`config.mk`:
```
export PLATFORM = ihp-sg13g2
export DESIGN_NAME = mp_add_seq
export DESIGN_NICKNAME = d
export VERILOG_FILES = /design/src/rtl/mp_add_pkg.sv /design/src/rtl/mp_add_seq_operation16.sv /design/src/rtl/mp_add_seq.sv
export SDC_FILE = /design/constraint.sdc
export NUM_CORES = 1
export LEC_CHECK = 0
export BUFFER_PORTS_ARGS = -buffer_cell sg13g2_buf_2
export CORE_UTILIZATION = 52
export DETAILED_ROUTE_END_ITERATION = 8
export PLACE_DENSITY = 0.76
export SYNTH_ARGS = -nofsm -noshare
export SYNTH_HDL_FRONTEND = slang
export SYNTH_SLANG_ARGS = --single-unit
```
`constraint.sdc`:
```
create_clock -name clk -period 1.6 [get_ports clk]
set_clock_uncertainty 0.2 [all_clocks]
set_input_delay 0.08 -clock clk [delete_from_list [all_inputs] [get_ports clk]]
set_output_delay 0.08 -clock clk [all_outputs]
set_load 0.005 [all_outputs]
```
`src/rtl/mp_add_pkg.sv`:
```
// Shared constants, state encoding and sizing helper for the multi-precision add sequencer.
package mp_add_pkg;

    localparam int unsigned WORD_W = 16;

    // Legacy-compatible state encoding: constants rather than an enum type
    typedef logic [1:0] state_t;
    localparam state_t IDLE = 2'd0;
    localparam state_t RUN  = 2'd1;
    localparam state_t DONE = 2'd2;

    // Width of the word index counter; never narrower than one bit
    function automatic int unsigned idx_width(input int unsigned words);
        if (words <= 2) begin
            return 1;
        end
        return $clog2(words);
    endfunction

endpackage

```
`src/rtl/mp_add_seq_operation16.sv`:
```
// operation16: the shared 16-bit adder, e1 + e2 + r0 -> {r1, s}. Purely combinational.
module operation16 (
    input  logic [15:0] e1,
    input  logic [15:0] e2,
    input  logic        r0,
    output logic [15:0] s,
    output logic        r1
);

    // Single 17-bit addition; the top bit is the carry-out
    assign {r1, s} = {1'b0, e1} + {1'b0, e2} + {16'd0, r0};

endmodule

```
`src/rtl/mp_add_seq.sv`:
```
// mp_add_seq: adds two WORDS x 16-bit operands one word per clock through operation16,
// LSW first, with the carry registered between words. A one-cycle done pulse marks a
// fresh sum/cout.
// Optional feature: define MP_ADD_SUB_EN to add a 'sub' input that selects A - B.
module mp_add_seq
    import mp_add_pkg::*;
#(
    parameter int unsigned WORDS = 4
) (
    input  logic                    clk,
    input  logic                    rst,
    input  logic                    start,
    input  logic [WORD_W*WORDS-1:0] a,
    input  logic [WORD_W*WORDS-1:0] b,
    input  logic                    cin,
`ifdef MP_ADD_SUB_EN
    input  logic                    sub,
`endif
    output logic                    busy,
    output logic                    done,
    output logic [WORD_W*WORDS-1:0] sum,
    output logic                    cout
);

    localparam int unsigned W  = WORD_W * WORDS;
    localparam int unsigned IW = idx_width(WORDS);
    localparam logic [IW-1:0] LAST = IW'(WORDS - 1);

    state_t          state_q;
    logic [IW-1:0]   idx_q;
    logic [W-1:0]    a_sr;
    logic [W-1:0]    b_sr;
    logic            carry_q;
    logic [W-1:0]    acc_q;
    logic [W-1:0]    sum_q;
    logic            cout_q;
    logic            sub_q;

    logic [WORD_W-1:0] add_e2;
    logic [WORD_W-1:0] add_s;
    logic              add_r1;
    logic [W-1:0]      acc_next;
    logic              carry_init;

`ifdef MP_ADD_SUB_EN
    // Subtraction is A + ~B + 1: invert each B word and force the initial carry
    assign add_e2     = sub_q ? ~b_sr[WORD_W-1:0] : b_sr[WORD_W-1:0];
    assign carry_init = sub ? 1'b1 : cin;
`else
    assign add_e2     = b_sr[WORD_W-1:0];
    assign carry_init = cin;
`endif

    operation16 u_add (
        .e1 (a_sr[WORD_W-1:0]),
        .e2 (add_e2),
        .r0 (carry_q),
        .s  (add_s),
        .r1 (add_r1)
    );

    // New word enters at the top so the LSW ends up at the bottom after WORDS shifts
    if (WORDS == 1) begin : g_acc_one
        assign acc_next = add_s;
    end else begin : g_acc_multi
        assign acc_next = {add_s, acc_q[W-1:WORD_W]};
    end

    // FSM, word counter, operand shift registers and result registers
    always_ff @(posedge clk) begin
        if (rst) begin
            state_q <= IDLE;
            idx_q   <= '0;
            a_sr    <= '0;
            b_sr    <= '0;
            carry_q <= 1'b0;
            acc_q   <= '0;
            sum_q   <= '0;
            cout_q  <= 1'b0;
            sub_q   <= 1'b0;
        end else begin
            case (state_q)
                IDLE: begin
                    if (start) begin
                        a_sr    <= a;
                        b_sr    <= b;
                        carry_q <= carry_init;
                        idx_q   <= '0;
`ifdef MP_ADD_SUB_EN
                        sub_q   <= sub;
`endif
                        state_q <= RUN;
                    end
                end
                RUN: begin
                    acc_q   <= acc_next;
                    a_sr    <= a_sr >> WORD_W;
                    b_sr    <= b_sr >> WORD_W;
                    carry_q <= add_r1;
                    if (idx_q == LAST) begin
                        idx_q   <= '0;
                        sum_q   <= acc_next;
                        cout_q  <= add_r1;
                        state_q <= DONE;
                    end else begin
                        idx_q <= idx_q + IW'(1);
                    end
                end
                DONE: begin
                    state_q <= IDLE;
                end
                default: begin
                    state_q <= IDLE;
                end
            endcase
        end
    end

    assign busy = (state_q == RUN) || (state_q == DONE);
    assign done = (state_q == DONE);
    assign sum  = sum_q;
    assign cout = cout_q;

endmodule

```
== After elaboration in Yosys (flattened, before gate mapping) ==
Cells that the tools add are included.

* Add/sub/neg operators: 3
* Eq/ne operators: 5
* Mux-type cells: 12
* Reduce and logical (&&, ||, !) cells: 6

{| class="wikitable"
|+ Operator list
! kind !! number
|-
| case mux 64 bit (2 select lines) || 2
|-
| two-way mux 64 bit || 2
|-
| adder 16 x 16 -> 17 bit || 1
|-
| adder 17 x 1 -> 17 bit || 1
|-
| two-way mux 2 bit || 4
|-
| case mux 2 bit (2 select lines) || 2
|-
| AND reduction 2 bit || 3
|-
| == test 2 bit, second input constant || 2
|-
| != test 2 bit, second input constant || 2
|-
| adder 2 x 1 -> 2 bit, second input constant || 1
|-
| == test 2 x 1 -> 1 bit, second input constant || 1
|-
| zero test 2 bit || 1
|-
| case mux 1 bit (2 select lines) || 1
|-
| nonzero test 2 bit || 1
|-
| logical OR 1 bit || 1
|-
| two-way mux 1 bit || 1
|}

* Register bits after elaboration: 262
* Input port bits: 132
* Output and inout bits: 67
* Word-level logic and storage cells: 34

== Logic depth before layout (Yosys ltp) ==
Gate-level depths: netlist (run 1).

* Word-level depth: 3
* Mapped depth: 12
* Gate-level depth less buffers: 9

== Cells and area by module ==
A second synthesis (run 1) with hierarchy kept.

* Cell total of the unflattened synthesis: 1345
* Area total of the unflattened synthesis: 23842.8 sq um

{| class="wikitable"
|+ Modules (own cells, without submodules)
! module !! instances !! cells each !! area each (sq um) !! seq. area each (sq um)
|-
| mp_add_seq || 1 || 1232 || 22607.3 || 12051.2
|-
| operation16 || 1 || 113 || 1235.5 || 0.0
|}

== Worst setup path before layout (run 1) ==
Ideal clock, no wire load.

* Kind: reg-to-reg
* From: reg b_sr[0]
* To: reg sum_q[59] (netlist: sum[59])
* Library setup time: 0.138 ns
* Arrival time: 1.418 ns
* Required time: 1.262 ns
* Path slack: -0.157 ns
* Stages on the path, launching flop included: 11
* Buffers on the path: 1
* Clock period less this slack: 1.757 ns
* Path through: dfrbpq_1 -> o21ai_1 -> a21oi_2 -> o21ai_1 -> a22oi_1 -> buf_2 -> o21ai_1 -> and4_1 -> and2_1 -> mux2_1 -> nor4_1

* Cells in the longest elaborated chain, start to end: 2

{| class="wikitable"
|+ RTL lines
! element !! line !! RTL
|-
| from (decl) || mp_add_seq.sv:32 || <nowiki>logic [W-1:0] b_sr;</nowiki>
|-
| from (signal assigned) || mp_add_seq.sv:98 || <nowiki>b_sr <= b_sr >> WORD_W;</nowiki>
|-
| adder 16 x 16 -> 17 bit || mp_add_seq_operation16.sv:11 || <nowiki>assign {r1, s} = {1'b0, e1} + {1'b0, e2} + {16'd0, r0};</nowiki>
|-
| adder 17 x 1 -> 17 bit || mp_add_seq_operation16.sv:11 ||
|-
| to (signal assigned) || mp_add_seq.sv:102 || <nowiki>sum_q <= acc_next;</nowiki>
|-
| to (decl) || mp_add_seq.sv:35 || <nowiki>logic [W-1:0] sum_q;</nowiki>
|}

No other way between the ends.
A chain may end at the register's enable or synchronous reset.

== Worst setup path in the final report (run 1) ==
* From: reg b_sr[0]
* To: reg acc_q[63]

* Cells in the longest elaborated chain, start to end: 2

{| class="wikitable"
|+ RTL lines
! element !! line !! RTL
|-
| adder 16 x 16 -> 17 bit || mp_add_seq_operation16.sv:11 ||
|-
| adder 17 x 1 -> 17 bit || mp_add_seq_operation16.sv:11 ||
|-
| to (signal assigned) || mp_add_seq.sv:96 || <nowiki>acc_q <= acc_next;</nowiki>
|-
| to (decl) || mp_add_seq.sv:34 || <nowiki>logic [W-1:0] acc_q;</nowiki>
|}

No other way between the ends.

==> results of run 1 <==
-- flip-flops by register name (all words and copies together), names as in the netlist --
signal,cells
a_sr,64
b_sr,64
carry_q,1
idx_q,2
acc_q,48
state_q,2
cout,1
sum,64
-- metal layers --
layer / vias up / track usage [%] / routed length (um)
Metal2: 5809 / 35.7 / 31800
Metal3: 545 / 16.6 / 21200
Metal5: - / 0 / 9
Metal4: 4 / 1.33 / 4150
Metal1: 6273 / - / -
-- layout by cell type (no fill, tap or decap), types with 12 or more instances in the layout --
cell	count
nand2_1	400
a22oi_1	38
nor2_1	168
tiehi	246
nor3_1	13
dlygate4sd3_1	132
xnor2_1	25
dfrbpq_1	233
buf_1	234
o21ai_1	26
a21oi_1	301
nand3_1	12
dfrbpq_2	13
buf_16	32
buf_2	233
buf_8	20
-- cell families (layout without fill, tap and decap cells) --
group                  after synthesis  after routing  synth area share, %
buffers and inverters              137            672                 4.67
AND/OR/NAND/NOR                    641            641                 22.1
XOR/XNOR                            31             31                 2.05
other                                1            246               0.0330
multiplexers                         2              2                0.165
flip-flops                         246            246                 54.8
AO/OA/AOI/OAI                      378            378                 16.1
-- power groups by stage --
stage	combinational (uW)	sequential (uW)	clock (uW)
after detailed placement	1140	8840	0
final	1460	8790	5100
after floorplan	691	8780	0
after global routing	1610	8800	5350
after CTS	1380	8780	5120
after global placement	1110	8830	0
-- stage by stage --
stage / util (%) / cells / total power (uW) / setup slack (ns) / TNS, ns
2_1_floorplan: - / 1681 / 9470 / -0.110 / -0.423
3_3_place_gp: 63.8 / 2004 / 9940 / -0.142 / -1.28
3_5_place_dp: 63.8 / 2004 / 9980 / -0.218 / -2.62
4_1_cts: 73.7 / 2212 / 15300 / -0.151 / -1.55
5_1_grt: 74.0 / 2216 / 15800 / -0.302 / -3.51
6_report: 74.0 / 2216 / 15400 / -0.181 / -1.64
-- path summary, 6_finish.rpt --
check	start	end	slack (ns)	cells after the start
worst max-delay path	b_sr[0]	acc_q[63]	-0.18	13
worst max register to register	b_sr[0]	acc_q[63]	-0.18	13
worst min register to register	acc_q[28]	sum[12]	0.09	2
worst min-delay path	acc_q[28]	sum[12]	0.09	2
-- cell type report --
| class | count | area, um^2 |
|---|---|---|
| flip-flops and latches | 246 | 12100 |
| clock buffers | 41 | 1660 |
| clock inverters | 1 | 7.26 |
| tie cells | 246 | 1790 |
| fillers | 1743 | 10900 |
| repair buffers | 620 | 6370 |
| multi-input cells | 1052 | 8980 |
| inverters | 10 | 54.4 |
-- timing repair --
action | in CTS | in global routing
resized for setup | 14 | 18
setup endpoints to repair | 18 | 91
pin swaps | 32 | 26
setup buffers | 35 | 18
endpoints found under the hold margin | 135 | 0
hold buffers | 132 | 0
-- critical path, delay by kind of cell (launching register included) --
kind	cells	cell delay, ns
AOI/OAI and AO/OA	5	0.43
buffers and inverters	4	0.40
DFF	1	0.19
and+or+nand+nor	4	0.45
==> flow_summary.json, run 1 <==
{
  "layout_min_cycle_time_ns": 1.78,
  "die_w_um": 241,
  "cts_htree_levels": 3,
  "power_frac_comb_pct": 9.5,
  "cp_max_fo": 5,
  "track_usage_pct": 12.8,
  "rsz0062_at_grt": "true",
  "finalHoldViolCount": 0,
  "ioPinCount": 199,
  "cts_buffers": 40,
  "whs_ns": 0.0924,
  "grt_max_degree": 9,
  "ys_top_cells_by_area": "dfrbpq_1 55%, nand2_1 13%, a21oi_1 13%",
  "grt_pass1_wl_um": 86300,
  "ir_drop_uv": 20400,
  "synth_top_area_share_pct": 54.8,
  "routed_via_density": 5.70,
  "p_sw_share_pct": 17.7,
  "synth_common_cells": "403 x nand2_1, 304 x a21oi_1, 246 x dfrbpq_1, 171 x nor2_1, 116 x buf_1",
  "worstSetupStartpointType": "flop",
  "hold_class": "flop to flop",
  "postRouteWirelength_um": 57100,
  "ys_ff_latch": 246,
  "nNetsFinal": 2348,
  "die-area_um2": 57900,
  "root_buffer": "buf_8",
  "drive_gt1_share_pct": 14.9,
  "fmax_mhz": 562,
  "antenna-diode-count": 0,
  "antenna_found_initial": 0,
  "dp_hpwl_um": 40000,
  "clockBufferDepth": 3,
  "path_cells": "o21ai_1 -> a21oi_2 -> buf_2 -> a21oi_2 -> o21ai_1 -> buf_2 -> a221oi_1 -> buf_1 -> nor4_2 -> nor2b_1 -> buf_1 -> or4_1 -> nand3_1",
  "clock_latency_ns": 0.29,
  "syn_area_per_cell_um2": 15.3,
  "syn_area_um2": 22000,
  "rows": 54,
  "worstSetupPathType": "flop to flop",
  "fin_crit_sh_pct": 111,
  "drv_cap": 0,
  "drt_iter0_markers": 953,
  "maxSlewViolCount": 0,
  "placement.io_buffers": 198,
  "p_int_uw": 12600,
  "setup_viol": 15,
  "die_y_um": 241,
  "netSwitchingPower_uw": 2720,
  "initial_core_util_pct": 52.6,
  "required_ns": 1.57,
  "firstDrtPassIters": 5,
  "placed_area_um2": 26700,
  "drv_fanout": 0,
  "violations": "setup timing",
  "p_clk_share_pct": 33.2,
  "cts_tree": "done",
  "setup_ws_ns": -0.181,
  "synth_cell_types": 32,
  "maxSlewHeadroom_pct": 88.4,
  "ys_seq_area_share_pct": 54.8,
  "ant_nets": 0,
  "crit_slowest_cell": "dfrbpq_2",
  "design_area_um2": 30900,
  "core_area_um2": 41800,
  "tightest_slew_ns": 0.290,
  "status": "finished, violations left",
  "power_density_nw_per_um2": 496,
  "vias": 12631,
  "drc": 0,
  "nWellTaps": 0,
  "cts_sinks": 246,
  "ys.flop_type": "dfrbpq_1",
  "wl_per_cell_um": 25.8,
  "gp_congestion": 0.572,
  "p_seq_share_pct": 57.2,
  "path_clk_slew_ns": 0.02,
  "synth_top_cell_by_area": "dfrbpq_1",
  "first_global_vias": 12283,
  "critPathArrivalTime_ns": 1.75,
  "leakagePower_uw": 0.919,
  "ys_warn_count": 1,
  "overflow": 0,
  "cpPeakStageDelay_ns": 0.19,
  "cp-end-kind": "flop",
  "yosys.cell_count.top_type": "nand2_1",
  "area_delta_synth_final_pct": 40.7,
  "synth_cells": 1436
}
(Power assumes the default switching activity.)
==> run 2: changes to the inputs <==
--- a/config.mk
+++ b/config.mk
@@ -8,7 +8,8 @@
 export BUFFER_PORTS_ARGS = -buffer_cell sg13g2_buf_2
 export CORE_UTILIZATION = 52
 export DETAILED_ROUTE_END_ITERATION = 8
-export PLACE_DENSITY = 0.76
+export PLACE_DENSITY = 0.75
 export SYNTH_ARGS = -nofsm -noshare
 export SYNTH_HDL_FRONTEND = slang
+export SYNTH_HIERARCHICAL = 1
 export SYNTH_SLANG_ARGS = --single-unit
==> run 2 against run 1 <==
Compared with the run above: the run still ends with setup timing unresolved; synthesized cell count decreased by 6.3%; clock power grew 1%; sequential share of layout area shrank 1.3 points; flip-flop and latch count is the same; sequential power barely moved.
==> flow_summary.json, run 2 <==
{
  "status": "finished, violations left",
  "violations": "setup timing",
  "setup_ws_ns": -0.250,
  "synth_common_cells": "250 x a21oi_1, 246 x dfrbpq_1, 208 x o21ai_1, 110 x nand2_1",
  "overflow": 0,
  "routed_via_density": 5.96,
  "nNetsFinal": 2263,
  "critPathArrivalTime_ns": 1.81,
  "syn_area_um2": 23800,
  "rows": 56,
  "layout_commonest_cell": "buf_1",
  "p_clk_share_pct": 33.3,
  "gp_congestion": 0.563,
  "dp_hpwl_um": 40900,
  "regArea_um2": 12100,
  "die-area_um2": 62100,
  "drv_cap": 0,
  "synth_top_cell_by_area": "dfrbpq_1",
  "cp-end-kind": "flop",
  "grt_pass1_wl_um": 88400,
  "required_ns": 1.56,
  "vias": 12707,
  "drc": 0,
  "ir_drop_uv": 28400,
  "drv_fanout": 0,
  "power_frac_comb_pct": 9.9,
  "cts_sinks": 246,
  "clock_latency_ns": 0.29,
  "p_seq_share_pct": 56.8,
  "leakagePower_uw": 1.07,
  "cts_tree": "done",
  "ys_top_cells_by_area": "dfrbpq_1 51%, a21oi_1 9.5%, o21ai_1 7.9%",
  "wl_per_cell_um": 27.2,
  "setup_tns_ns": -3.35,
  "track_usage_pct": 12.1,
  "finalHoldViolCount": 0,
  "synth_top_area_share_pct": 50.5,
  "root_buffer": "buf_8",
  "layout_min_cycle_time_ns": 1.85,
  "drt_iter0_markers": 895,
  "final_core_util_pct": 70.7,
  "initial_core_util_pct": 52.7,
  "fmax_mhz": 541,
  "power_density_nw_per_um2": 484,
  "final_cells": 2131,
  "p_int_uw": 12700,
  "firstDrtPassIters": 4,
  "clockBufferDepth": 3,
  "place_inst": 1953,
  "die_y_um": 249,
  "cts_buffers": 40,
  "cp_max_fo": 5,
  "setup_viol": 23,
  "rsz0062_at_grt": "true",
  "fillers": 1981,
  "antenna_found_initial": 0,
  "p_sw_share_pct": 17.7,
  "first_global_vias": 12614,
  "ys_seq_area_share_pct": 50.5,
  "hold_class": "flop to flop",
  "ys.flop_type": "dfrbpq_1",
  "tightest_slew_ns": 0.261,
  "grt_max_degree": 9,
  "nWellTaps": 0,
  "syn_area_per_cell_um2": 17.7,
  "ant_nets": 0,
  "synth_cell_types": 32,
  "drive_gt1_share_pct": 15.1,
  "maxSlewHeadroom_pct": 89.6,
  "whs_ns": 0.0989,
  "path_clk_slew_ns": 0.03,
  "multi_input_area_um2": 9940,
  "ioPinCount": 199,
  "ys_ff_latch": 246,
  "worstSetupPathType": "flop to flop",
  "cts_htree_levels": 3,
  "die_w_um": 249,
  "ys_warn_count": 4,
  "worstSetupStartpointType": "flop",
  "maxSlewViolCount": 0,
  "netSwitchingPower_uw": 2730,
  "fin_crit_sh_pct": 116,
  "postRouteWirelength_um": 58000,
  "core_area_um2": 45200,
  "synth_cells": 1345,
  "antenna-diode-count": 0,
  "placement.io_buffers": 198,
  "final_cell_mix": "253 x buf_1, 246 x a21oi_1, 246 x tiehi",
  "area_delta_synth_final_pct": 34.0,
  "yosys.cell_count.top_type": "a21oi_1",
  "fin_total_pwr_uw": 15500
}
-- run 2: cell types whose count changed after synthesis, moves of 86 or more --
cell      before  now
nand2_1      403  110
nand3_1       12   98
nor2_1       171   15
nand3b_1       6   98
o21ai_1       26  208
mux2_1         2   97
-- run 2: area by class of cell --
type                       instances  share of cell area (%)
clock buffer                      41                    5.21
clock inverter                     1                  0.0227
inverter                           3                  0.0511
multi-input combinational        952                    31.1
sequential                       246                    37.7
tie                              246                    5.59
timing repair buffer             642                    20.3
-- run 2: worst max-delay path, cell delays in order (launching register included) --
cell	delay (ns)
dfrbpq_2	0.20
o21ai_1	0.15
a21oi_1	0.10
a21o_1	0.12
a21o_1	0.14
buf_1	0.08
a21o_1	0.12
o21ai_1	0.14
a21oi_2	0.10
a21oi_2	0.08
xnor2_1	0.12
nand3_1	0.10
a21oi_1	0.08
-- run 2: power groups by stage --
stage	Clock [uW]	Combinational (uW)	Sequential (uW)
2_1_floorplan	0	930	8800
3_3_place_gp	0	1220	8830
3_5_place_dp	0	1250	8840
4_1_cts	5160	1460	8770
5_1_grt	5410	1650	8800
6_report	5150	1520	8780
-- run 2: repair_timing --
action                                  4_1_cts  5_1_grt
resized for setup                            11       15
endpoints found under the setup margin       24       26
hold buffers                                131        0
pin swaps                                     5       20
endpoints found under the hold margin       130        0
gates cloned                                  0        0
setup buffers                                 2        3
-- run 2: path summary, 6_finish.rpt --
check                 start         to  slack, ns  cells after the start
hold reg to reg   acc_q[29]  acc_q[29]        0.1                      2
setup / recovery    a_sr[3]    sum[60]      -0.25                     12
hold / removal    acc_q[29]  acc_q[29]        0.1                      2
setup reg to reg    a_sr[3]    sum[60]      -0.25                     12
-- run 2: kinds of logic (layout without fill, tap and decap cells) --
kind of cell	count (synthesis)	in the layout	synth area share [%]
flip-flops	246	246	50.5
buffers and inverters	146	687	7.90
AND/OR/NAND/NOR	348	348	13.9
multiplexers	97	97	7.38
XOR/XNOR	32	32	1.95
other	1	246	0.0304
AO/OA/AOI/OAI	475	475	18.3
-- run 2: through the flow --
stage | area (um^2) | worst slack, ns
after detailed placement | 28000 | -0.239
after global routing | 32000 | -0.353
after CTS | 31900 | -0.235
after global placement | 28000 | -0.123
after floorplan | 25600 | -0.160
final | 32000 | -0.250
-- run 2: layer usage --
metal | wire length (um) | share of wire [%] | global-route usage (%)
Metal4 | 3060 | 5.3 | 0.442
Metal5 | 10 | 0.017 | 0
Metal3 | 23000 | 40 | 16.9
Metal2 | 32000 | 55 | 32.8
==> run 3: changes to the inputs <==
--- a/config.mk
+++ b/config.mk
@@ -5,10 +5,12 @@
 export SDC_FILE = /design/constraint.sdc
 export NUM_CORES = 1
 export LEC_CHECK = 0
+export ABC_AREA = 1
 export BUFFER_PORTS_ARGS = -buffer_cell sg13g2_buf_2
-export CORE_UTILIZATION = 52
+export CORE_MARGIN = 30
+export CORE_UTILIZATION = 53
 export DETAILED_ROUTE_END_ITERATION = 8
-export PLACE_DENSITY = 0.75
+export PLACE_DENSITY = 0.76
 export SYNTH_ARGS = -nofsm -noshare
 export SYNTH_HDL_FRONTEND = slang
 export SYNTH_HIERARCHICAL = 1
==> run 3 against run 2 <==
Compared with the run above: the flow still finishes with violations (setup timing); clock power shrank 0.8%; combinational power grew 12%; wire length shrank 5.2%; via count shrank 2.4%; setup slack lost 0.15 ns; power grew 2.1%; die area grew 21%; sequential share of layout area shrank 0.083 points; critical path type unchanged.
==> flow_summary.json, run 3 <==
{
  "tightest_slew_ns": 0.327,
  "cts_buffers": 40,
  "path_clk_slew_ns": 0.03,
  "maxSlewHeadroom_pct": 86.9,
  "area_delta_synth_final_pct": 32.3,
  "cts_htree_levels": 3,
  "cp_common_cell": "buf_1",
  "drc": 0,
  "layout_commonest_cell": "nand2_1",
  "ioPinCount": 199,
  "p_clk_share_pct": 32.4,
  "crit_slowest_cell": "dfrbpq_2",
  "antenna_found_initial": 0,
  "synth_top_cell_by_area": "dfrbpq_1",
  "route.metal3.wl_um": 22400,
  "min_path_cells": 2,
  "final_cell_mix": "386 x nand2_1, 255 x nor2_1, 246 x tiehi",
  "ant_nets": 0,
  "cpPeakStageDelay_ns": 0.19,
  "drt-metal2-wl_um": 30100,
  "ys_ff_latch": 246,
  "cts_tree": "done",
  "clock_latency_ns": 0.29,
  "nWellTaps": 0,
  "grt_pass1_wl_um": 85300,
  "power_frac_comb_pct": 10.8,
  "dp_hpwl_um": 40600,
  "nNetsFinal": 2497,
  "rows": 56,
  "whs_ns": 0.0838,
  "ys_top_cells_by_area": "dfrbpq_1 50%, nand2_1 12%, nor2_1 7.7%",
  "initial_core_util_pct": 53.6,
  "clockBufferDepth": 3,
  "p_seq_share_pct": 56.8,
  "fin_crit_sh_pct": 125,
  "grt_max_degree": 9,
  "hold_class": "flop to flop",
  "maxSlewViolCount": 0,
  "first_global_vias": 12580,
  "drive_gt1_share_pct": 17.7,
  "violations": "setup timing",
  "core_area_um2": 45100,
  "ir_drop_uv": 10800,
  "cts_sinks": 246,
  "netSwitchingPower_uw": 2880,
  "synth_cell_types": 27,
  "die-area_um2": 74900,
  "worstSetupStartpointType": "flop",
  "critPathArrivalTime_ns": 1.97,
  "synth_top_area_share_pct": 49.8,
  "root_buffer": "buf_8",
  "ys_seq_area_share_pct": 49.8,
  "ys.flop_type": "dfrbpq_1",
  "design_area_um2": 32000,
  "p_int_uw": 12900,
  "fmax_mhz": 499,
  "route.metal4.wl_um": 2420,
  "placed_area_um2": 28000,
  "gp_congestion": 0.554,
  "drv_cap": 0,
  "antenna-diode-count": 0,
  "wl_per_cell_um": 23.3,
  "status": "finished, violations left",
  "synth_cells": 1618,
  "vias": 12408,
  "worstSetupPathType": "flop to flop",
  "syn_area_per_cell_um2": 15.0,
  "routed_via_density": 5.25,
  "drv_fanout": 0,
  "setup_viol": 22,
  "ff2ff_path_depth": 19,
  "postRouteWirelength_um": 55000,
  "syn_area_um2": 24200,
  "leakagePower_uw": 1.04,
  "drt_iter0_markers": 635,
  "ys_warn_count": 4,
  "placement.io_buffers": 198,
  "die_y_um": 274,
  "rsz0062_at_grt": "true",
  "power_density_nw_per_um2": 493,
  "cp_max_fo": 3,
  "required_ns": 1.56,
  "finalHoldViolCount": 0,
  "die_w_um": 274,
  "path_cells": "nor2_2 -> o21ai_1 -> nand2_1 -> nand2_2 -> buf_1 -> buf_1 -> buf_1 -> buf_1 -> buf_1 -> buf_1 -> buf_1 -> buf_1 -> buf_1 -> buf_1 -> buf_1 -> xor2_1 -> nor3_1 -> buf_1 -> nor3_2",
  "layout_min_cycle_time_ns": 2.00,
  "p_sw_share_pct": 18.3,
  "yosys.cell_count.top_type": "nand2_1",
  "overflow": 0,
  "cp-end-kind": "flop",
  "setup_ws_ns": -0.402,
  "synth_common_cells": "392 x nand2_1, 256 x nor2_1, 246 x dfrbpq_1, 102 x nand3_1, 99 x nand2b_1",
  "track_usage_pct": 9.51,
  "firstDrtPassIters": 5
}
## run 3: cell types whose count changed in the layout (fill, tap and decap cells not counted), sizes merged, moves of 96 or more
cell / before / now
nand2: 111 / 455
mux2: 97 / 0
nand3b: 98 / 0
nor2: 16 / 258
o21ai: 208 / 54
a21oi: 252 / 87
nor3: 2 / 98
## run 3: power groups by stage
stage | Combinational, uW | Sequential [uW] | Clock (uW)
finish | 1710 | 8960 | 5110
global route | 1890 | 8980 | 5370
global placement | 1380 | 9000 | 0
floorplan | 1100 | 8950 | 0
detailed placement | 1410 | 9010 | 0
CTS | 1640 | 8950 | 5150
## run 3: path summary, 6_finish.rpt
check	start	to	slack (ns)
setup / recovery	b_sr[0]	sum[50]	-0.40
hold / removal	sum[9]	sum[9]	0.08
setup reg to reg	b_sr[0]	sum[50]	-0.40
hold reg to reg	sum[9]	sum[9]	0.08
## run 3: metrics by stage
step	setup WS (ns)	utilization (%)	total power, uW	setup TNS [ns]	instances
after floorplan	-0.188	-	10000	-1.20	1863
after global placement	-0.253	62.0	10400	-2.80	2174
after detailed placement	-0.300	62.0	10400	-3.92	2174
after CTS	-0.270	70.9	15700	-3.70	2365
after global routing	-0.534	71.0	16200	-7.13	2365
final	-0.402	71.0	15800	-4.37	2365
## run 3: kinds of logic (layout without fill, tap and decap cells)
kind of cell,count (synthesis),count (layout),share of synthesized area [%]
buffers and inverters,188,690,8.61
xor gates and xnor gates,20,20,1.20
DFF,246,246,49.8
and+or+nand+nor,1022,1022,34.6
other,1,246,0.0300
AOI/OAI and AO/OA,141,141,5.74
## run 3: routing by layer
layer	part of all wire, %	GRT usage [%]
Metal2	55	24.8
Metal3	41	13.9
Metal5	0.036	0
Metal4	4.4	0.510
## run 3: area by class of cell
| type | count | area [um^2] |
|---|---|---|
| Clock buffer | 41 | 1660 |
| Fill cell | 2108 | 13100 |
| Tie cell | 246 | 1790 |
| Multi-Input combinational cell | 1183 | 10200 |
| Timing Repair Buffer | 579 | 5950 |
| Clock inverter | 1 | 7.26 |
| Sequential cell | 246 | 12100 |
| Inverter | 69 | 385 |
## run 3: critical path, delay by kind of cell, from the launching register on
family / cells / cell delay, ns
AO/OA/AOI/OAI: 1 / 0.11
XOR/XNOR: 1 / 0.09
AND/OR/NAND/NOR: 5 / 0.38
flip-flops: 1 / 0.19
buffers and inverters: 12 / 0.92
## run 3: what timing repair did
action	CTS	global route
pin swaps	19	16
hold buffers	131	0
endpoints found under the hold margin	131	0
setup buffers	19	14
endpoints found under the setup margin	20	47
gates resized for setup	14	13
